This design was run with modified .lib files in place of the original ASAP7 PDK's. Gate delays, capacitances and power were changed (see the excerpt below), so these are not the results of the original ASAP7. The PDK's .lef, .gds and wire RC files are unchanged.

==> src/rtl/seven_seg_scanner.sv <==
// Time-multiplexed driver for an 8-digit common-anode 7-segment display.
// Each digit slot is a BLANK gap (all anodes off) followed by a DRIVE phase.
// Inputs are snapshotted once per frame so a frame never shows mixed data.
module seven_seg_scanner #(
  parameter int unsigned DIGIT_CYCLES = 100000,
  parameter int unsigned BLANK_CYCLES = 1000
) (
  input  logic        HCLK,
  input  logic        HRESET,
  input  logic [31:0] digits,
  input  logic [7:0]  dp,
  input  logic [7:0]  digit_en,
  output logic [6:0]  SEG,
  output logic        DP,
  output logic [7:0]  AN,
  output logic        frame_done
);

  localparam int unsigned MAX_CYC = (DIGIT_CYCLES > BLANK_CYCLES) ? DIGIT_CYCLES : BLANK_CYCLES;
  localparam int unsigned CNT_W   = (MAX_CYC > 1) ? $clog2(MAX_CYC) : 1;

  localparam logic [CNT_W-1:0] BLANK_LAST = CNT_W'(BLANK_CYCLES - 1);
  localparam logic [CNT_W-1:0] DRIVE_LAST = CNT_W'(DIGIT_CYCLES - 1);

  typedef enum logic {
    BLANK = 1'b0,
    DRIVE = 1'b1
  } state_t;

  state_t           state_q, state_d;
  logic [2:0]       idx_q, idx_d;
  logic [CNT_W-1:0] cnt_q, cnt_d;
  logic             restart_q;
  logic             take_snap;

  logic [31:0]      snap_dig_q, snap_dig_d;
  logic [7:0]       snap_dp_q, snap_dp_d;
  logic [7:0]       snap_en_q, snap_en_d;

  logic [7:0]       an_q, an_d;
  logic [6:0]       seg_q, seg_d;
  logic             dp_q, dp_d;
  logic             frame_done_q, frame_done_d;

  logic [3:0]       cur_nibble;

  function automatic logic [6:0] hex7(input logic [3:0] v);
    logic [6:0] s;
    case (v)
      4'h0: s = 7'h40;
      4'h1: s = 7'h79;
      4'h2: s = 7'h24;
      4'h3: s = 7'h30;
      4'h4: s = 7'h19;
      4'h5: s = 7'h12;
      4'h6: s = 7'h02;
      4'h7: s = 7'h78;
      4'h8: s = 7'h00;
      4'h9: s = 7'h10;
      4'hA: s = 7'h08;
      4'hB: s = 7'h03;
      4'hC: s = 7'h46;
      4'hD: s = 7'h21;
      4'hE: s = 7'h06;
      default: s = 7'h0E;
    endcase
    return s;
  endfunction

  // Next-state, snapshot capture and next output values.
  // restart_q marks the first edge after reset: that edge is treated as the
  // entry into BLANK for idx 0, so it takes the snapshot and starts cnt at 0.
  always_comb begin
    state_d      = state_q;
    idx_d        = idx_q;
    cnt_d        = cnt_q + CNT_W'(1);
    take_snap    = 1'b0;
    frame_done_d = 1'b0;

    if (restart_q) begin
      state_d   = BLANK;
      idx_d     = 3'd0;
      cnt_d     = '0;
      take_snap = 1'b1;
    end else begin
      case (state_q)
        BLANK: begin
          if (cnt_q == BLANK_LAST) begin
            state_d = DRIVE;
            cnt_d   = '0;
          end
        end
        DRIVE: begin
          if (cnt_q == DRIVE_LAST) begin
            state_d = BLANK;
            cnt_d   = '0;
            idx_d   = idx_q + 3'd1;
            if (idx_q == 3'd7) begin
              frame_done_d = 1'b1;
              take_snap    = 1'b1;
            end
          end
        end
        default: begin
          state_d = BLANK;
          cnt_d   = '0;
        end
      endcase
    end

    snap_dig_d = snap_dig_q;
    snap_dp_d  = snap_dp_q;
    snap_en_d  = snap_en_q;
    if (take_snap) begin
      snap_dig_d = digits;
      snap_dp_d  = dp;
      snap_en_d  = digit_en;
    end

    // Entering DRIVE never coincides with a snapshot, so snap_*_q is current here.
    cur_nibble = snap_dig_q[{idx_d, 2'b00} +: 4];
    an_d  = '1;
    seg_d = '1;
    dp_d  = 1'b1;
    if (state_d == DRIVE && snap_en_q[idx_d]) begin
      an_d  = ~(8'd1 << idx_d);
      seg_d = hex7(cur_nibble);
      dp_d  = ~snap_dp_q[idx_d];
    end
  end

  // Scan FSM with registered outputs and per-frame snapshot.
  always_ff @(posedge HCLK) begin
    if (HRESET) begin
      state_q      <= BLANK;
      idx_q        <= '0;
      cnt_q        <= '0;
      restart_q    <= 1'b1;
      snap_dig_q   <= '0;
      snap_dp_q    <= '0;
      snap_en_q    <= '0;
      an_q         <= '1;
      seg_q        <= '1;
      dp_q         <= 1'b1;
      frame_done_q <= 1'b0;
    end else begin
      state_q      <= state_d;
      idx_q        <= idx_d;
      cnt_q        <= cnt_d;
      restart_q    <= 1'b0;
      snap_dig_q   <= snap_dig_d;
      snap_dp_q    <= snap_dp_d;
      snap_en_q    <= snap_en_d;
      an_q         <= an_d;
      seg_q        <= seg_d;
      dp_q         <= dp_d;
      frame_done_q <= frame_done_d;
    end
  end

  assign AN         = an_q;
  assign SEG        = seg_q;
  assign DP         = dp_q;
  assign frame_done = frame_done_q;

endmodule
==> config.mk <==
export PLATFORM = asap7
export DESIGN_NAME = seven_seg_scanner
export DESIGN_NICKNAME = d
export VERILOG_FILES = /design/src/rtl/seven_seg_scanner.sv
export SDC_FILE = /design/constraint.sdc
export NUM_CORES = 1
export LEC_CHECK = 0
export ABC_AREA = 1
export BUFFER_PORTS_ARGS = -buffer_cell BUFx2_ASAP7_75t_R
export CORE_ASPECT_RATIO = 2
export CORE_MARGIN = 1
export CORE_UTILIZATION = 65
export CORNER = WC
export CTS_BUF_LIST = BUFx2_ASAP7_75t_R BUFx4_ASAP7_75t_R BUFx8_ASAP7_75t_R
export CTS_CLUSTER_DIAMETER = 20
export DETAILED_ROUTE_END_ITERATION = 10
export GPL_TIMING_DRIVEN = 0
export PLACE_DENSITY_LB_ADDON = 0.05
export SLEW_MARGIN = 20
export SYNTH_ARGS = -nofsm -noshare
export SYNTH_HDL_FRONTEND = slang
export SYNTH_SLANG_ARGS = --single-unit
export TNS_END_PERCENT = 10
export WC_NLDM_LIB_FILES = /design/modified/asap7sc7p5t_AO_RVT_SS_nldm_211120.lib /design/modified/asap7sc7p5t_INVBUF_RVT_SS_nldm_220122.lib /design/modified/asap7sc7p5t_OA_RVT_SS_nldm_211120.lib /design/modified/asap7sc7p5t_SIMPLE_RVT_SS_nldm_211120.lib /design/modified/asap7sc7p5t_SEQ_RVT_SS_nldm_220123.lib
==> constraint.sdc <==
# times in ps, capacitances in fF
create_clock -name HCLK -period 2450 [get_ports HCLK]
set_input_delay 122.5 -clock HCLK [delete_from_list [all_inputs] [get_ports HCLK]]
set_output_delay 122.5 -clock HCLK [all_outputs]
set_load 1 [all_outputs]
==> asap7_excerpts/config.mk <==
# From asap7/config.mk (excerpt)
# A value set with ?= is a default, which the design's own settings replace.
export DONT_USE_CELLS          = *x1p*_ASAP7* *xp*_ASAP7*
export DONT_USE_CELLS          += SDF* ICG*
export IO_PLACER_H             ?= M4
export IO_PLACER_V             ?= M5
export MIN_ROUTING_LAYER       ?= M2
export MIN_CLK_ROUTING_LAYER   ?= M4
export MAX_ROUTING_LAYER       ?= M7
==> asap7_excerpts/tech.lef <==
# From asap7/lef/asap7_tech_1x_201209.lef (excerpt)
LAYER M1
  TYPE ROUTING ;
  DIRECTION VERTICAL ;
  PITCH 0.036 ;
  WIDTH 0.018 ;
END M1
LAYER M2
  TYPE ROUTING ;
  DIRECTION HORIZONTAL ;
  WIDTH 0.018 ;
  PITCH 0.045 0.036 ;
END M2
LAYER M3
  TYPE ROUTING ;
  DIRECTION VERTICAL ;
  PITCH 0.036 ;
  WIDTH 0.018 ;
END M3
LAYER M4
  TYPE ROUTING ;
  DIRECTION HORIZONTAL ;
  PITCH 0.048 ;
  WIDTH 0.024 ;
END M4
LAYER M5
  TYPE ROUTING ;
  DIRECTION VERTICAL ;
  PITCH 0.048 ;
  WIDTH 0.024 ;
END M5
LAYER M6
  TYPE ROUTING ;
  DIRECTION HORIZONTAL ;
  PITCH 0.064 ;
  WIDTH 0.032 ;
END M6
LAYER M7
  TYPE ROUTING ;
  DIRECTION VERTICAL ;
  PITCH 0.064 ;
  WIDTH 0.032 ;
  TYPE ROUTING ;
  DIRECTION VERTICAL ;
END M7
# From asap7/lef/asap7sc7p5t_28_R_1x_220121a.lef (excerpt)
SITE asap7sc7p5t
  CLASS CORE ;
  SIZE 0.054 BY 0.270 ;
END asap7sc7p5t
==> asap7_excerpts/setRC.tcl <==
# From asap7/setRC.tcl (excerpt)
# Resistance in kohm and capacitance in fF, per um of wire. Final timing uses extracted values instead.
set_layer_rc -layer M2 -resistance 4.62311E-02 -capacitance 1.84542E-01
set_layer_rc -layer M3 -resistance 3.63251E-02 -capacitance 1.53955E-01
set_layer_rc -layer M4 -resistance 2.03083E-02 -capacitance 1.89434E-01
set_layer_rc -layer M5 -resistance 1.93005E-02 -capacitance 1.71593E-01
set_layer_rc -layer M6 -resistance 1.18619E-02 -capacitance 1.76146E-01
set_layer_rc -layer M7 -resistance 1.25311E-02 -capacitance 1.47030E-01
set_wire_rc -signal -resistance 3.23151E-02 -capacitance 1.73323E-01
set_wire_rc -clock -resistance 5.13971E-02 -capacitance 1.44549E-01
==> asap7_excerpts/modified/cells.lib <==
/* Modified .lib (not the original ASAP7 values) */
/* An excerpt, not the whole library; the values are the modified ones that the flow read. It holds,
   for a selection of cell families, the type with the most instances after synthesis (run 1). It
   also covers part of the worst setup path after synthesis (run 1). Delay tables are given for some
   arcs of that path, cut to the rows and columns near its slews and loads. Further tables are
   examples, with their first few index points only. All files have the units and conditions of the
   first. Other cells, attributes and tables are omitted. */
/* /design/modified/asap7sc7p5t_AO_RVT_SS_nldm_211120.lib (modified) */
library (asap7sc7p5t_AO_RVT_SS_nldm_211120) {
  delay_model : table_lookup;
  capacitive_load_unit (1,ff);
  leakage_power_unit : "1pW";
  time_unit : "1ps";
  voltage_unit : "1V";
  nom_voltage : 0.63;
  lu_table_template (delay_template_7x7_x1) {
    variable_1 : input_net_transition;
    variable_2 : total_output_net_capacitance;
  }
  cell (AOI21x1_ASAP7_75t_R) {
    area : 0.11664;
    leakage_power () {
      value : 1754.51;
    }
    pin (Y) {
      direction : output;
      function : "(!A1 * !B) + (!A2 * !B)";
      timing () {
        related_pin : "A2";
        timing_sense : negative_unate;
        timing_type : combinational;
        cell_rise (delay_template_7x7_x1) {
          index_1 ("20, 40, 80");
          index_2 ("0.72, 1.44");
          values ( \
            "20.7043, 25.7883", \
            "25.1263, 31.0169", \
            "31.1108, 38.4548" \
          );
        }
      }
    }
    pin (A1) {
      direction : input;
      capacitance : 1.08092;
      rise_capacitance : 1.07185;
      fall_capacitance : 1.08092;
    }
    pin (A2) {
      direction : input;
      capacitance : 0.92962;
      rise_capacitance : 0.92962;
      fall_capacitance : 0.927258;
    }
    pin (B) {
      direction : input;
      capacitance : 1.11967;
      rise_capacitance : 1.11967;
      fall_capacitance : 1.11745;
    }
  }
}
/* /design/modified/asap7sc7p5t_INVBUF_RVT_SS_nldm_220122.lib (modified) */
library (asap7sc7p5t_INVBUF_RVT_SS_nldm_211120) {
  lu_table_template (delay_template_7x7_x1) {
    variable_1 : input_net_transition;
    variable_2 : total_output_net_capacitance;
  }
  cell (BUFx2_ASAP7_75t_R) {
    area : 0.0729;
    leakage_power () {
      value : 2225.36;
    }
    pin (Y) {
      direction : output;
      function : "A";
    }
    pin (A) {
      direction : input;
      capacitance : 0.531825;
      rise_capacitance : 0.531825;
      fall_capacitance : 0.531694;
    }
  }
  cell (BUFx3_ASAP7_75t_R) {
    area : 0.08748;
    pin (Y) {
      direction : output;
      function : "A";
      timing () {
        related_pin : "A";
        timing_sense : positive_unate;
        timing_type : combinational;
        cell_fall (delay_template_7x7_x1) {
          index_1 ("40, 80");
          index_2 ("5.76, 11.52, 23.04");
          values ( \
            "53.9121, 65.6081, 87.6273", \
            "66.9761, 78.9333, 101.081" \
          );
        }
      }
    }
    pin (A) {
      direction : input;
      capacitance : 0.617092;
      rise_capacitance : 0.617039;
      fall_capacitance : 0.617092;
    }
  }
  cell (INVx1_ASAP7_75t_R) {
    area : 0.04374;
    leakage_power () {
      value : 664.729;
    }
    pin (Y) {
      direction : output;
      function : "!A";
    }
    pin (A) {
      direction : input;
      capacitance : 0.555615;
      rise_capacitance : 0.555615;
      fall_capacitance : 0.554988;
    }
  }
  cell (INVx2_ASAP7_75t_R) {
    area : 0.05832;
    pin (Y) {
      direction : output;
      function : "!A";
      timing () {
        related_pin : "A";
        timing_sense : negative_unate;
        timing_type : combinational;
        cell_fall (delay_template_7x7_x1) {
          index_1 ("40, 80, 160, 320");
          index_2 ("1.44, 2.88");
          values ( \
            "19.1378, 25.5725", \
            "25.8346, 34.9786", \
            "34.7659, 47.3626", \
            "46.5518, 64.4095" \
          );
        }
      }
    }
    pin (A) {
      direction : input;
      capacitance : 1.06499;
      rise_capacitance : 1.06499;
      fall_capacitance : 1.06334;
    }
  }
}
/* /design/modified/asap7sc7p5t_OA_RVT_SS_nldm_211120.lib (modified) */
library (asap7sc7p5t_OA_RVT_SS_nldm_211120) {
  lu_table_template (delay_template_7x7_x1) {
    variable_1 : input_net_transition;
    variable_2 : total_output_net_capacitance;
  }
  power_lut_template (power_template_7x7_x1) {
    variable_1 : input_transition_time;
    variable_2 : total_output_net_capacitance;
  }
  cell (OA211x2_ASAP7_75t_R) {
    area : 0.11664;
    leakage_power () {
      value : 1952.91;
    }
    pin (Y) {
      direction : output;
      function : "(A1 * B * C) + (A2 * B * C)";
      internal_power () {
        related_pin : "C";
        when : "(!A1 * A2 * B)";
        rise_power (power_template_7x7_x1) {
          index_1 ("5, 10");
          index_2 ("1.44, 2.88, 5.76");
          values ( \
            "0.116805, 0.119866, 0.124218", \
            "0.116256, 0.119326, 0.123719" \
          );
        }
      }
    }
    pin (A1) {
      direction : input;
      capacitance : 0.579223;
      rise_capacitance : 0.576069;
      fall_capacitance : 0.579223;
    }
    pin (A2) {
      direction : input;
      capacitance : 0.616196;
      rise_capacitance : 0.616196;
      fall_capacitance : 0.61562;
    }
    pin (B) {
      direction : input;
      capacitance : 0.467126;
      rise_capacitance : 0.467126;
      fall_capacitance : 0.460717;
    }
    pin (C) {
      direction : input;
      capacitance : 0.4802;
      rise_capacitance : 0.4802;
      fall_capacitance : 0.471384;
    }
  }
  cell (OAI21x1_ASAP7_75t_R) {
    area : 0.11664;
    pin (Y) {
      direction : output;
      function : "(!A1 * !A2) + (!B)";
      timing () {
        related_pin : "A1";
        timing_sense : negative_unate;
        timing_type : combinational;
        cell_fall (delay_template_7x7_x1) {
          index_1 ("40, 80");
          index_2 ("0.72, 1.44, 2.88");
          values ( \
            "19.9124, 24.5192, 32.6477", \
            "25.5485, 31.5349, 41.4868" \
          );
        }
      }
    }
    pin (A1) {
      direction : input;
      capacitance : 1.31615;
      rise_capacitance : 1.31615;
      fall_capacitance : 1.30365;
    }
    pin (A2) {
      direction : input;
      capacitance : 1.11919;
      rise_capacitance : 1.11919;
      fall_capacitance : 1.1168;
    }
    pin (B) {
      direction : input;
      capacitance : 1.49448;
      rise_capacitance : 1.4933;
      fall_capacitance : 1.49448;
    }
  }
}
/* /design/modified/asap7sc7p5t_SIMPLE_RVT_SS_nldm_211120.lib (modified) */
library (asap7sc7p5t_SIMPLE_RVT_SS_nldm_211120) {
  lu_table_template (delay_template_7x7_x1) {
    variable_1 : input_net_transition;
    variable_2 : total_output_net_capacitance;
  }
  power_lut_template (power_template_7x7_x1) {
    variable_1 : input_transition_time;
    variable_2 : total_output_net_capacitance;
  }
  cell (AND3x1_ASAP7_75t_R) {
    area : 0.08748;
    leakage_power () {
      value : 1764.13;
    }
    pin (Y) {
      direction : output;
      function : "(A * B * C)";
      timing () {
        related_pin : "A";
        timing_sense : positive_unate;
        timing_type : combinational;
        cell_rise (delay_template_7x7_x1) {
          index_1 ("5, 10, 20");
          index_2 ("0.72, 1.44, 2.88");
          values ( \
            "52.7517, 62.348, 78.9962", \
            "54.7429, 64.2826, 80.9784", \
            "59.3072, 68.875, 85.559" \
          );
        }
      }
    }
    pin (A) {
      direction : input;
      capacitance : 0.658402;
      rise_capacitance : 0.656455;
      fall_capacitance : 0.658402;
    }
    pin (B) {
      direction : input;
      capacitance : 0.61336;
      rise_capacitance : 0.61336;
      fall_capacitance : 0.602381;
    }
    pin (C) {
      direction : input;
      capacitance : 0.612412;
      rise_capacitance : 0.612412;
      fall_capacitance : 0.599311;
    }
  }
  cell (NAND2x1_ASAP7_75t_R) {
    area : 0.08748;
    leakage_power () {
      value : 713.93;
    }
    pin (Y) {
      direction : output;
      function : "(!A) + (!B)";
      internal_power () {
        related_pin : "B";
        rise_power (power_template_7x7_x1) {
          index_1 ("5, 10, 20");
          index_2 ("0.72, 1.44");
          values ( \
            "0.113029, 0.116564", \
            "0.108387, 0.112813", \
            "0.104782, 0.10717" \
          );
        }
      }
    }
    pin (A) {
      direction : input;
      capacitance : 1.10063;
      rise_capacitance : 1.10063;
      fall_capacitance : 1.06198;
    }
    pin (B) {
      direction : input;
      capacitance : 1.10009;
      rise_capacitance : 1.09998;
      fall_capacitance : 1.10009;
    }
  }
  cell (NAND2x2_ASAP7_75t_R) {
    area : 0.1458;
    pin (Y) {
      direction : output;
      function : "(!A) + (!B)";
      timing () {
        related_pin : "B";
        timing_sense : negative_unate;
        timing_type : combinational;
        cell_rise (delay_template_7x7_x1) {
          index_1 ("40, 80, 160");
          index_2 ("2.88, 5.76");
          values ( \
            "44.3663, 59.2272", \
            "59.2525, 79.2695", \
            "80.0267, 107.559" \
          );
        }
      }
    }
    pin (A) {
      direction : input;
      capacitance : 2.13155;
      rise_capacitance : 2.13155;
      fall_capacitance : 2.05909;
    }
    pin (B) {
      direction : input;
      capacitance : 2.27403;
      rise_capacitance : 2.27403;
      fall_capacitance : 2.27128;
    }
  }
  cell (NOR2x1_ASAP7_75t_R) {
    area : 0.08748;
    leakage_power () {
      value : 1609.51;
    }
    pin (Y) {
      direction : output;
      function : "(!A * !B)";
    }
    pin (A) {
      direction : input;
      capacitance : 1.03423;
      rise_capacitance : 1.0044;
      fall_capacitance : 1.03423;
    }
    pin (B) {
      direction : input;
      capacitance : 1.05122;
      rise_capacitance : 1.05122;
      fall_capacitance : 1.04932;
    }
  }
  cell (NOR2x2_ASAP7_75t_R) {
    area : 0.1458;
    pin (Y) {
      direction : output;
      function : "(!A * !B)";
      timing () {
        related_pin : "A";
        timing_sense : negative_unate;
        timing_type : combinational;
        cell_fall (delay_template_7x7_x1) {
          index_1 ("80, 160, 320");
          index_2 ("1.44, 2.88, 5.76");
          values ( \
            "46.2509, 55.3278, 70.1601", \
            "64.2901, 76.6058, 97.6573", \
            "90.7886, 107.639, 136.006" \
          );
        }
      }
    }
    pin (A) {
      direction : input;
      capacitance : 1.99114;
      rise_capacitance : 1.93439;
      fall_capacitance : 1.99114;
    }
    pin (B) {
      direction : input;
      capacitance : 2.11994;
      rise_capacitance : 2.11994;
      fall_capacitance : 2.11717;
    }
  }
  cell (XOR2x2_ASAP7_75t_R) {
    area : 0.16038;
    leakage_power () {
      value : 3851.09;
    }
    pin (Y) {
      direction : output;
      function : "(A * !B) + (!A * B)";
      timing () {
        related_pin : "A";
        timing_sense : positive_unate;
        timing_type : combinational;
        when : "!B";
        cell_rise (delay_template_7x7_x1) {
          index_1 ("5, 10, 20");
          index_2 ("1.44, 2.88");
          values ( \
            "56.3701, 66.7892", \
            "58.8557, 69.2525", \
            "63.1375, 73.534" \
          );
        }
      }
    }
    pin (A) {
      direction : input;
      capacitance : 0.855728;
      rise_capacitance : 0.791342;
      fall_capacitance : 0.855728;
    }
    pin (B) {
      direction : input;
      capacitance : 0.910168;
      rise_capacitance : 0.910168;
      fall_capacitance : 0.902084;
    }
  }
}
/* /design/modified/asap7sc7p5t_SEQ_RVT_SS_nldm_220123.lib (modified) */
library (asap7sc7p5t_SEQ_RVT_SS_nldm_220123) {
  lu_table_template (delay_template_7x7) {
    variable_1 : input_net_transition;
    variable_2 : total_output_net_capacitance;
  }
  power_lut_template (passive_power_template_7x1) {
    variable_1 : input_transition_time;
  }
  cell (DFFHQNx1_ASAP7_75t_R) {
    area : 0.2916;
    leakage_power () {
      value : 3179.72;
    }
    pin (QN) {
      direction : output;
      function : "IQN";
      timing () {
        related_pin : "CLK";
        timing_sense : non_unate;
        timing_type : rising_edge;
        cell_rise (delay_template_7x7) {
          index_1 ("5, 10");
          index_2 ("2.88, 5.76");
          values ( \
            "158.503, 196.081", \
            "161.721, 199.292" \
          );
        }
      }
    }
    pin (CLK) {
      direction : input;
      capacitance : 0.62976;
      rise_capacitance : 0.629659;
      fall_capacitance : 0.62976;
      internal_power () {
        when : "(!D * !QN)";
        fall_power (passive_power_template_7x1) {
          index_1 ("5, 10");
          values ( \
            "0.293346, 0.291979" \
          );
        }
      }
    }
    pin (D) {
      direction : input;
      capacitance : 0.739864;
      rise_capacitance : 0.739864;
      fall_capacitance : 0.731306;
    }
    ff (IQN,IQNN) {
      clocked_on : "CLK";
      next_state : "!D";
    }
  }
}
# results with the modified .lib
# == Yosys cells after proc, flatten, opt, wreduce, memory -nomap -nowiden ==
# Memory sizes are Yosys's and may differ from the RTL's. A register that Yosys moved wholly into a read port is not among the register bits.
# Cells that the tools add are included.
# word_totals
wordCells,45
mem_count,1
out_inout_bits,17
rom_bits,112
input_bits,50
ff_bits,80
# mem_list
name,words,width,rd,rd_ports_with_merged_regs,wr,line,rtl
(no name shown),16,7,1,1,0,49,case (v)
# classes
shifts,2
bitwise_logic,4
n_lt_le_gt_ge,1
muxes,19
n_reduce_logical,3
addsub,2
eq_ne,3
# op_table
cell,n
$mux W17,2
$pmux W17 S2,1
$shiftx A32 B6 Y4,1
$add A17 B1 Y17 const B,1
$eq A17 B10 Y1 const B,1
$eq A17 B17 Y1 const B,1
$mux W1,10
$mux W3,3
$not A8 Y8,1
$shl A1 B3 Y8 const A,1
$bmux W1 S3,2
$lt A3 B4 Y1 const B,1
$reduce_or A2 Y1,2
$add A3 B1 Y3 const B,1
$eq A3 B3 Y1 const B,1
$not A1 Y1,3
$pmux W1 S2,1
$logic_and A1 B1 Y1,1

# == Logic depth before layout (Yosys ltp) ==
# Gate-level depths: netlist (run 1).
# depth
ltp_word,9
ltp_mapped,18
ltp_nobuf,16

# == Least setup slack after synthesis (run 1) ==
# Ideal clock, no wire load.
# synth_path
path_type,reg2reg
start,reg cnt_q[9]
end,reg seg_q[0] (netlist: SEG[0])
stages_incl_launch_ff,18
arrival_time_ps,1012.7
synth_period_minus_slack_ps,1065.6
required_time_ps,2397.0
setup_slack_ps,1384.4
path_buffers,1
setup_time_ps,53.0
cell_sequence,DFFHQNx1 NOR2x2 INVx2 NOR2x1 NAND2x2 NOR3x2 OAI21x1 INVx2 BUFx3 AOI21x1 OAI21x1 AOI21x1 NOR2x1 INVx2 NAND2x2 NOR2x1 NOR2x1 OAI21x1
# synth_between
elab_chain_len,9
word_cells_on_any_way,15
classes_between,eq/ne: 2; shift: 1; mux: 9; bitwise: 1; reduce/logical: 2
# synth_lines
item,line,rtl
"start, declared",32,"logic [CNT_W-1:0] cnt_q, cnt_d;"
"start signal, assigned",149,cnt_q <= cnt_d;
$eq A17 B17 Y1,94,if (cnt_q == DRIVE_LAST) begin
$mux W3,94,
$mux W3,86,case (state_q)
$mux W3,80,if (restart_q) begin
$bmux W1 S3,125,if (state_d == DRIVE && snap_en_q[idx_d]) begin
$mux W1 (implied by the code),125,
$logic_and A1 B1 Y1,125,
$not A1 Y1 (no source line),-,
$reduce_or A2 Y1 (no source line),-,
"end, declared",41,"logic [6:0] seg_q, seg_d;"
# Parallel ways exist; a longest one is shown, timed or not. The select of a mux whose other input is x is not followed.
# A chain may end at the register's enable or synchronous reset.

# == Final worst setup path (run 1) ==
# layout_path
start,reg cnt_q[9]
end,reg an_q[5] (netlist: AN[5])
# layout_between
elab_chain_len,9
word_cells_on_any_way,16
classes_between,eq/ne: 2; shift: 1; mux: 9; bitwise: 2; reduce/logical: 2
# layout_lines
item,line,rtl
$eq A17 B17 Y1,94,
$mux W3,94,
$mux W3,86,
$mux W3,80,
$bmux W1 S3,125,
$mux W1 (implied by the code),125,
$logic_and A1 B1 Y1,125,
$not A1 Y1 (no source line),-,
$reduce_or A2 Y1 (no source line),-,
"end signal, assigned",154,an_q <= an_d;
"end, declared",40,"logic [7:0] an_q, an_d;"
# Parallel ways exist; a longest one is shown, timed or not. The select of a mux whose other input is x is not followed.

# == Cells and area after synthesis (run 1), for the excerpt's cell types ==
# synth_cells_by_type
cell,n,area_um2
DFFHQNx1,87,25.369
NAND2x1,65,5.686
INVx1,50,2.187
NOR2x1,49,4.287
OA211x2,47,5.482
AOI21x1,32,3.732
OAI21x1,30,3.499
BUFx2,21,1.531
AND3x1,18,1.575
NOR2x2,10,1.458
INVx2,9,0.525
BUFx3,4,0.350
NAND2x2,3,0.437
XOR2x2,1,0.160
other types (15),85,10.570
all cells,511,66.849

# == Cell delays on the worst setup path before layout (run 1) ==
# Ideal clock, no wire load.
# synth_path_start
path_type,reg2reg
launch_clock_arrival_ps,0.0
# synth_arcs
cell,pins,edge_in_out,in_slew_ps,fanout,load_fF,cell_delay_ps
DFFHQNx1,CLK -> QN,rise -> rise,0.0,4,4.03,170.4
NOR2x2,A -> Y,rise -> fall,132.1,4,3.49,73.2
INVx2,A -> Y,fall -> rise,74.3,2,2.06,31.7
NOR2x1,B -> Y,rise -> fall,38.5,1,2.27,42.8
NAND2x2,B -> Y,fall -> rise,66.1,2,3.82,60.0
NOR3x2,A -> Y,rise -> fall,71.7,9,8.91,78.8
OAI21x1,A2 -> Y,fall -> rise,112.9,5,6.01,82.9
INVx2,A -> Y,rise -> fall,121.1,3,2.47,38.2
BUFx3,A -> Y,fall -> fall,42.5,10,9.27,61.9
AOI21x1,A2 -> Y,fall -> rise,44.4,1,1.32,30.8
OAI21x1,A1 -> Y,rise -> fall,52.8,1,1.08,24.2
AOI21x1,A1 -> Y,fall -> rise,48.7,2,2.30,38.2
NOR2x1,B -> Y,rise -> fall,67.3,5,4.74,75.5
INVx2,A -> Y,fall -> rise,89.6,4,6.10,58.7
NAND2x2,B -> Y,rise -> fall,71.9,2,1.58,33.6
NOR2x1,B -> Y,fall -> rise,38.5,2,2.17,45.1
NOR2x1,B -> Y,rise -> fall,61.9,1,1.12,40.2
OAI21x1,A2 -> Y,fall -> rise,44.6,1,0.74,26.4
# synth_path_end
arrival_time_ps,1012.7
required_time_ps,2397.0
setup_slack_ps,1384.4

# results with the modified .lib
==> impl_metrics.toml, run 1 <==
[floorplan]
io_pins = 67
rows = 52
die_y_um = 16.3
die-area_um2 = 150
start_util = 0.668
core-area_um2 = 100
die_w_um = 9.17

[hold_path]
whs_endpoint = "snap_dig_q[14]$_SDFFE_PP0P_"
hold_path_class = "in2reg"
holdPathStages = 2
worst_hold_startpoint = "digits[14]"

[critical_path]
setup.worst_path.end_class = "register"
path_max_fanout = 9
arrival_ps = 1286
r2r_end = "AN[5]$_SDFF_PP1_"
reg2reg_slack_ps = 1238
start_kind = "register"
reg2regPathDepth = 15
path_class = "reg2reg"
critical_path_required_ps = 2524
reg2reg_from = "cnt_q[9]$_SDFF_PP0_"

[logic_synthesis]
synth_xor_area_frac = 0.00240
yosys.area_share.simple = 0.273
ys_ff_latch = 87
yosysSeqAreaShare = 0.379
syn_inst = 511
synthAdderAreaFrac = 0
ys_types = 29
avgSynthCellArea_um2 = 0.131
netlist_area_um2 = 66.8
yosys_warnings = 1
synth-compound-area-share = 0.267
synth_fp_nets = 561
synth_comb_area_leader = "simple AND/OR/NAND/NOR gates"

[sta]
rsz0062_at_grt = "no"
drv_slew = 0
fin_hold_ws_ps = 27.6
fin_crit_sh = 0.495
setup_viol = 0
fmax_ghz = 0.825
fin_worst_skew_ps = 10.5
slew_headroom = 0.414
min_period_ps = 1212
fin_setup_tns_ps = 0
hold_viol = 0
worst_pin_slew_ps = 188

[global_routing]
gr-total-overflow = 0
grt_max_degree = 16
grt_pass1_vias = 4678
track_usage = 0.109
grt_pass1_wl_mm = 2.11

[finish]
layout_commonest_cell = "BUFx2"
layout-drive-gt1-share = 0.335
final_cell_mix = "BUFx2 (88), DFFHQNx1 (87), NAND2x1 (65)"
nFillCells = 567
diodes = 0
area.growth.synth_to_final_pct = 14.9
num-nets-final = 639

[detailed_routing]
via_per_inst = 6.58
vias = 4594
routed_wl_mm = 1.27
m4_wirelength_um = 68
first_pass_iters = 3
drt_iter0_markers = 86
drcViolationCount = 0
wl_per_cell_um = 1.82
m3_length_um = 728
drt.antenna.violating_nets = 0
drt-m2-wl_um = 415

[outcome]
outcome = "finished clean"

[power_and_ir_drop]
p_total_mw = 0.0538
cellPowerDensity_mw_per_mm2 = 701
power.leakage_nw = 871
ir_worst_vdd_uv = 284

[clock_tree]
clk_latency_ps = 121
cts_max_path_buffers = 2
cts-root-buf = "BUFx4"
cts_setup_buffers = 0
htreeDepth = 3
clkSinkCount = 87
path_clk_slew_ps = 62
numCtsBuffers = 9
cts_tree = "done"

[place]
place_congestion = 0.539
dp_hpwl_mm = 1.03
port_buffers = 66

[job]
cap_violations = 0
-- how the worst max path moves through the flow --
stage	start	cells after the start	endpoint	slack (ps)
global route	cnt_q[9]$_SDFF_PP0_	15	AN[5]$_SDFF_PP1_	1201
detailed placement	cnt_q[9]$_SDFF_PP0_	15	AN[5]$_SDFF_PP1_	1265
floorplan	cnt_q[9]$_SDFF_PP0_	17	SEG[0]$_SDFF_PP1_	1384
global placement	cnt_q[9]$_SDFF_PP0_	15	AN[6]$_SDFF_PP1_	1284
finish	cnt_q[9]$_SDFF_PP0_	15	AN[5]$_SDFF_PP1_	1238
CTS	cnt_q[9]$_SDFF_PP0_	15	AN[5]$_SDFF_PP1_	1243
-- kinds of logic after synthesis --
logic type | Yosys count
buffers and inverters | 89
AOI/OAI and AO/OA | 157
xor gates and xnor gates | 1
DFF | 87
and+or+nand+nor | 177
-- power breakdown --
part / internal (mW) / switching (mW) / total [mW]
clock: 0.00617 / 0.0157 / 0.0219
sequential: 0.0222 / 0.00131 / 0.0237
combinational: 0.00339 / 0.00420 / 0.00818
total: 0.0317 / 0.0212 / 0.0538
-- sequential cells by signal (all words and copies together), names as in the netlist, 3 cells and up --
register,flops
snap_dp_q,8
snap_dig_q,32
AN,8
idx_q,3
cnt_q,17
SEG,7
snap_en_q,8
-- worst max-delay path, cell delays in order, from the launching register on --
cell	delay, ps
DFFHQNx1	212
NOR2x2	82
INVx2	38
NOR2x1	47
NAND2x2	62
NOR3x2	87
OAI21x1	93
NOR2x2	93
INVx3	54
AND2x2	74
OAI21x1	19
OA21x2	50
BUFx6f	40
OAI21x1	54
NOR2x2	94
NAND2x1	59
-- area by class of cell --
| cell class | instances | area [um2] | share of cell area |
|---|---|---|---|
| repair buffers | 67 | 4.88 | 0.0636 |
| inverters | 60 | 2.78 | 0.0362 |
| well taps | 104 | 3.03 | 0.0395 |
| multi-input cells | 335 | 36.3 | 0.472 |
| clock inverters | 7 | 1.15 | 0.0150 |
| clock buffers | 9 | 0.919 | 0.0120 |
| flip-flops and latches | 87 | 25.4 | 0.330 |
| plain buffers | 29 | 2.43 | 0.0317 |
-- synth_stat cells --
library cell  instances  area (um2)
BUFx2                21        1.53
NAND2x1              65        5.69
OA211x2              47        5.48
BUFx3                 4       0.350
AOI211x1              6        1.05
AO21x1               30        2.62
XOR2x2                1       0.160
AND2x2                4       0.350
AND5x1                4       0.467
AO31x2                1       0.233
NAND3x2               2       0.583
AOI21x1              32        3.73
NAND2x2               3       0.437
NAND3x1               9        1.44
OAI22x1               2       0.292
NOR3x1                8        1.28
INVx1                50        2.19
OAI21x1              30        3.50
OA21x2                9       0.919
INVx3                 1      0.0729
NOR2x2               10        1.46
AND4x1                4       0.408
DFFHQNx1             87        25.4
NOR2x1               49        4.29
AND3x1               18        1.57
BUFx6f                3       0.437
INVx2                 9       0.525
NOR3x2                1       0.292
BUFx4f                1       0.117
-- per-layer routing --
metal,share of wire,vias to the layer above,track usage
M1,-,1871,-
M2,0.33,2458,0.196
M3,0.57,214,0.262
M4,0.053,51,0.0255
M5,0.047,0,0.0394
M6,0,0,0
M7,0,-,0
-- metrics by stage --
stage / utilization / setup WS [ps] / std cells / cell area [um2]
global placement: 0.746 / 1284 / 681 / 74.7
detailed placement: 0.746 / 1265 / 681 / 74.7
global route: 0.768 / 1201 / 698 / 76.8
finish: 0.768 / 1238 / 698 / 76.8
floorplan: - / 1384 / 511 / 66.8
CTS: 0.768 / 1243 / 698 / 76.8
-- repair_timing --
action | in CTS | in global routing
resized for setup | 0 | 0
hold buffers | 1 | 0
hold endpoints to repair | 1 | 0
Note: power is estimated with default switching activity, not from simulation.
==> inputs of run 2 (changes only) <==
- CORE_UTILIZATION: 65 -> 54
- clock period: 2450 -> 1040 ps (I/O delays scaled with it)
# results with the modified .lib
==> run 2 against run 1 <==
  * Final area increased by 14%
  * First-iteration DRC count increased by 20%
  * Worst setup slack got worse by 1200 ps
  * Maximum frequency increased by 19%
  * Largest cell class unchanged
  * Largest power group unchanged
  * Highest routed layer unchanged
==> impl_metrics.toml, run 2 (synthesis results as in run 1) <==
[outcome]
outcome = "finished clean"

[sta]
fin_crit_sh = 0.982
slew_headroom = 0.589
fin_worst_skew_ps = 9.99
worst_pin_slew_ps = 132
fmax_ghz = 0.979
rsz0062_at_grt = "yes"
setup_viol = 0
fin_ws_ps = 18.6
min_period_ps = 1021
drv_slew = 0
fin_hold_ws_ps = 22.7
hold_viol = 0

[finish]
regMostFlops = "snap_dig_q"
num-nets-final = 781
layout_commonest_cell = "BUFx2"
reg.largest.list = "snap_dig_q (32), cnt_q (17)"
area.growth.synth_to_final_pct = 31.5
diodes = 0
final_area_um2 = 87.9
layout-drive-gt1-share = 0.469
instances_no_fill = 849
largest_register_ff_count = 32
utilization = 0.729
final_cell_mix = "BUFx2 (219), DFFHQNx1 (87), NAND2x1 (64)"

[critical_path]
path_class = "reg2reg"
critical_path_required_ps = 1123
setup.worst_path.end_class = "register"
start_kind = "register"
path_max_fanout = 10
arrival_ps = 1104
crit_start = "cnt_q[5]$_SDFF_PP0_"
reg2reg_from = "cnt_q[5]$_SDFF_PP0_"

[floorplan]
die_w_um = 9.87
rows = 57
die_y_um = 17.7
core-area_um2 = 121
start_util = 0.555
die-area_um2 = 175
io_pins = 67

[detailed_routing]
vias = 5166
drcViolationCount = 0
drt_iter0_markers = 103
wl_per_cell_um = 1.67
routed_wl_mm = 1.42
first_pass_iters = 4
via_per_inst = 6.08
drt.antenna.violating_nets = 0

[place]
postPlaceCellArea_um2 = 75.0
dp_hpwl_mm = 1.06
dp.cells = 691
port_buffers = 66
place_congestion = 0.567
place_ws_ps = -133

[global_routing]
track_usage = 0.102
grt_pass1_vias = 5272
gr-total-overflow = 0
grt_pass1_wl_mm = 2.33
grt_max_degree = 15

[clock_tree]
htreeDepth = 3
numCtsBuffers = 9
clk_latency_ps = 120
path_clk_slew_ps = 60
cts-root-buf = "BUFx4"
clkSinkCount = 87
cts_tree = "done"
cts_max_path_buffers = 2

[power_and_ir_drop]
ir_worst_vdd_uv = 1020
power.leakage_nw = 1090
cellPowerDensity_mw_per_mm2 = 1460

[hold_path]
worst_hold_startpoint = "dp[6]"
hold_path_class = "in2reg"

[job]
cap_violations = 0
==> run 2: cell count changes in the layout (fill, tap and decap cells not counted), moves of 2 or more <==
| cell | delta |
|---|---|
| BUFx3 | +4 |
| INVx3 | +2 |
| BUFx4f | +2 |
| INVx4 | -2 |
| NOR2x1 | -3 |
| BUFx6f | +5 |
| NOR2x2 | +3 |
| CKINVDCx10 | -2 |
| BUFx2 | +131 |
| INVx5 | +3 |
==> run 2: path summary, 6_finish.rpt <==
path	to	depth (start not counted)	slack [ps]
worst max-delay path	SEG[0]$_SDFF_PP1_	15	19
worst min-delay path	snap_dp_q[6]$_SDFFE_PP0P_	4	23
worst max register to register	SEG[0]$_SDFF_PP1_	15	19
worst min register to register	snap_dp_q[7]$_SDFFE_PP0P_	2	162
==> run 2: final cells by class <==
type | instances | area, um2
plain buffers | 29 | 2.60
clock buffers | 9 | 0.919
clock inverters | 6 | 0.787
fillers | 651 | 32.6
inverters | 60 | 2.83
multi-input cells | 335 | 36.5
flip-flops and latches | 87 | 25.4
well taps | 114 | 3.32
repair buffers | 209 | 15.6
==> run 2: timing repair <==
item / 4_1_cts / 5_1_grt
hold buffers: 98 / 1
pin swaps: 18 / 13
gates cloned: 0 / 0
setup buffers: 37 / 7
endpoints found under the setup margin: 12 / 7
endpoints found under the hold margin: 52 / 1
gates resized for setup: 7 / 8
==> run 2: metal layers <==
metal	vias up	track usage	wire length [um]
M5	0	0.0375	59
M3	208	0.247	839
M7	-	0	0
M4	53	0.0251	68
M2	2751	0.177	453
M1	2154	-	-
M6	0	0	0
==> run 2: critical path: stages (launching register included) <==
cell and delay, ps:
DFFHQNx1 174, NAND2x1 85, BUFx3 54, NOR2x1 28, NAND2x1 46, NOR3x1 68
NAND2x1 78, BUFx3 81, AOI21x1 38, OAI21x1 32, AOI21x1 45, NOR2x2 69
NAND2x2 52, NOR2x1 52, NOR2x1 50, OAI21x1 27
==> run 2: metrics by stage <==
stage,power [mW],TNS (ps)
detailed placement,0.0760,-1341
global placement,0.0759,-1214
global route,0.132,-64.7
finish,0.128,0
CTS,0.128,0
floorplan,0.0714,-168
==> run 2: report_power, final <==
group | switching, mW | internal, mW
combinational | 0.0114 | 0.0118
clock | 0.0350 | 0.0137
sequential | 0.00312 | 0.0522
total | 0.0496 | 0.0778
==> inputs of run 3 (changes only) <==
- PLACE_DENSITY: not set -> 0.9
- PLACE_DENSITY_LB_ADDON: 0.05 -> not set
# results with the modified .lib
==> run 3 against run 2 <==
  * The run now ends with setup timing unresolved
  * First-iteration DRC count shrank 50%
  * Via count grew 2.7%
  * Combinational power about the same
  * Largest power group unchanged
  * Highest routed layer unchanged
  * Largest cell class unchanged
  * Sequential power about the same
  * Global-route usage is 0.43 points higher
  * Sequential cell count unchanged
  * Clock skew is 2.7 ps higher
  * Register-to-register slack got worse by 38 ps
  * Total power up 1.9%
  * Hold slack got worse by 4.4 ps
  * Sequential share of layout area increased by 0.082 points
==> impl_metrics.toml, run 3 (synthesis results as in run 1) <==
[outcome]
outcome = "complete, but fails checks"
violations = "setup timing"

[clock_tree]
cts_max_path_buffers = 2
cts-root-buf = "BUFx4"
clk_latency_ps = 123
path_clk_slew_ps = 63
clkSinkCount = 87
htreeDepth = 3
cts_tree = "done"
numCtsBuffers = 9

[sta]
fin_setup_tns_ps = -63.0
worst_pin_slew_ps = 132
fin_crit_sh = 1.02
slew_headroom = 0.586
fin_ws_ps = -19.3
setup_viol = 6
drv_slew = 0
fmax_ghz = 0.944
rsz0062_at_grt = "yes"
hold_viol = 0
min_period_ps = 1059
fin_worst_skew_ps = 12.7

[power_and_ir_drop]
ir_worst_vdd_uv = 765
cellPowerDensity_mw_per_mm2 = 1490
power.leakage_nw = 1070
p_total_mw = 0.131

[place]
postPlaceCellArea_um2 = 75.0
port_buffers = 66
place_congestion = 0.545
dp_hpwl_mm = 1.04

[detailed_routing]
m3_length_um = 900
drt-m2-wl_um = 425
routed_wl_mm = 1.47
wl_per_cell_um = 1.75
m4_wirelength_um = 88
vias = 5305
first_pass_iters = 4
drcViolationCount = 0
drt_iter0_markers = 51
via_per_inst = 6.29
drt.antenna.violating_nets = 0

[finish]
area.growth.synth_to_final_pct = 31.1
reg.largest.list = "snap_dig_q (32), cnt_q (17)"
final_area_um2 = 87.7
layout-drive-gt1-share = 0.462
num-nets-final = 774
regMostFlops = "snap_dig_q"
final_cell_mix = "BUFx2 (217), DFFHQNx1 (87), NAND2x1 (64)"
layout_commonest_cell = "BUFx2"
largest_register_ff_count = 32
diodes = 0

[global_routing]
grt_max_degree = 16
track_usage = 0.106
gr-total-overflow = 0
grt_pass1_wl_mm = 2.43
grt_pass1_vias = 5279

[critical_path]
arrival_ps = 1143
reg2regPathDepth = 17
setup.worst_path.end_class = "register"
start_kind = "register"
path_class = "reg2reg"
path_max_fanout = 10
critical_path_required_ps = 1124

[hold_path]
holdPathStages = 4
hold_path_class = "in2reg"

[floorplan]
die_w_um = 9.87
rows = 57
io_pins = 67
core-area_um2 = 121
die-area_um2 = 175
start_util = 0.555
die_y_um = 17.7

[job]
cap_violations = 0
-- run 3: stage by stage --
step | util | hold slack [ps] | worst slack [ps] | std cells
global route | 0.727 | 13.2 | -52.8 | 843
detailed placement | 0.622 | 74.1 | -131 | 691
CTS | 0.724 | 3.88 | -0.463 | 838
global placement | 0.622 | 73.8 | -115 | 691
floorplan | - | 23.5 | -25.6 | 511
finish | 0.727 | 18.2 | -19.3 | 843
-- run 3: repair_timing --
action | in CTS | in global routing
endpoints found under the setup margin | 12 | 11
gates resized for setup | 9 | 1
setup buffers | 33 | 4
endpoints found under the hold margin | 52 | 1
hold buffers | 98 | 1
pin swaps | 14 | 5
-- run 3: worst paths after layout --
check	from	end	slack [ps]
min reg2reg	snap_dp_q[7]$_SDFFE_PP0P_	snap_dp_q[7]$_SDFFE_PP0P_	166
max	cnt_q[9]$_SDFF_PP0_	SEG[5]$_SDFF_PP1_	-19
min	dp[5]	snap_dp_q[5]$_SDFFE_PP0P_	18
max reg2reg	cnt_q[9]$_SDFF_PP0_	SEG[5]$_SDFF_PP1_	-19
-- run 3: per-layer routing --
layer / vias up / part of all wire / GRT usage
M1: 2141 / - / -
M2: 2836 / 0.29 / 0.176
M3: 262 / 0.61 / 0.270
M4: 66 / 0.060 / 0.0220
M5: 0 / 0.040 / 0.0355
M6: 0 / 0 / 0
M7: - / 0 / 0
-- run 3: layout make-up --
cell class                      count  area, um2
Fill cell                         540       32.8
Timing Repair Buffer              202       14.9
Clock inverter                      7       1.34
Clock buffer                        9      0.919
Tap cell                          114       3.32
Sequential cell                    87       25.4
Inverter                           60       2.81
Buffer                             29       2.55
Multi-Input combinational cell    335       36.4
-- run 3: where the power goes --
group	internal [mW]	total [mW]	switching (mW)
Combinational	0.0116	0.0240	0.0116
Clock	0.0144	0.0513	0.0368
Sequential	0.0522	0.0556	0.00310
Total	0.0783	0.131	0.0515
-- run 3: critical path: stages (launching register included) --
cell and delay (ps):
DFFHQNx1 194, NOR2x2 49, INVx2 29, NOR2x1 43
NAND2x2 69, INVx2 34, NAND2x1 54, NOR2x2 57
NOR2x2 53, BUFx3 48, BUFx2 63, NOR2x1 50
OAI21x1 36, AOI21x1 39, NOR2x2 58, INVx2 57
AO21x1 52, NAND2x1 33
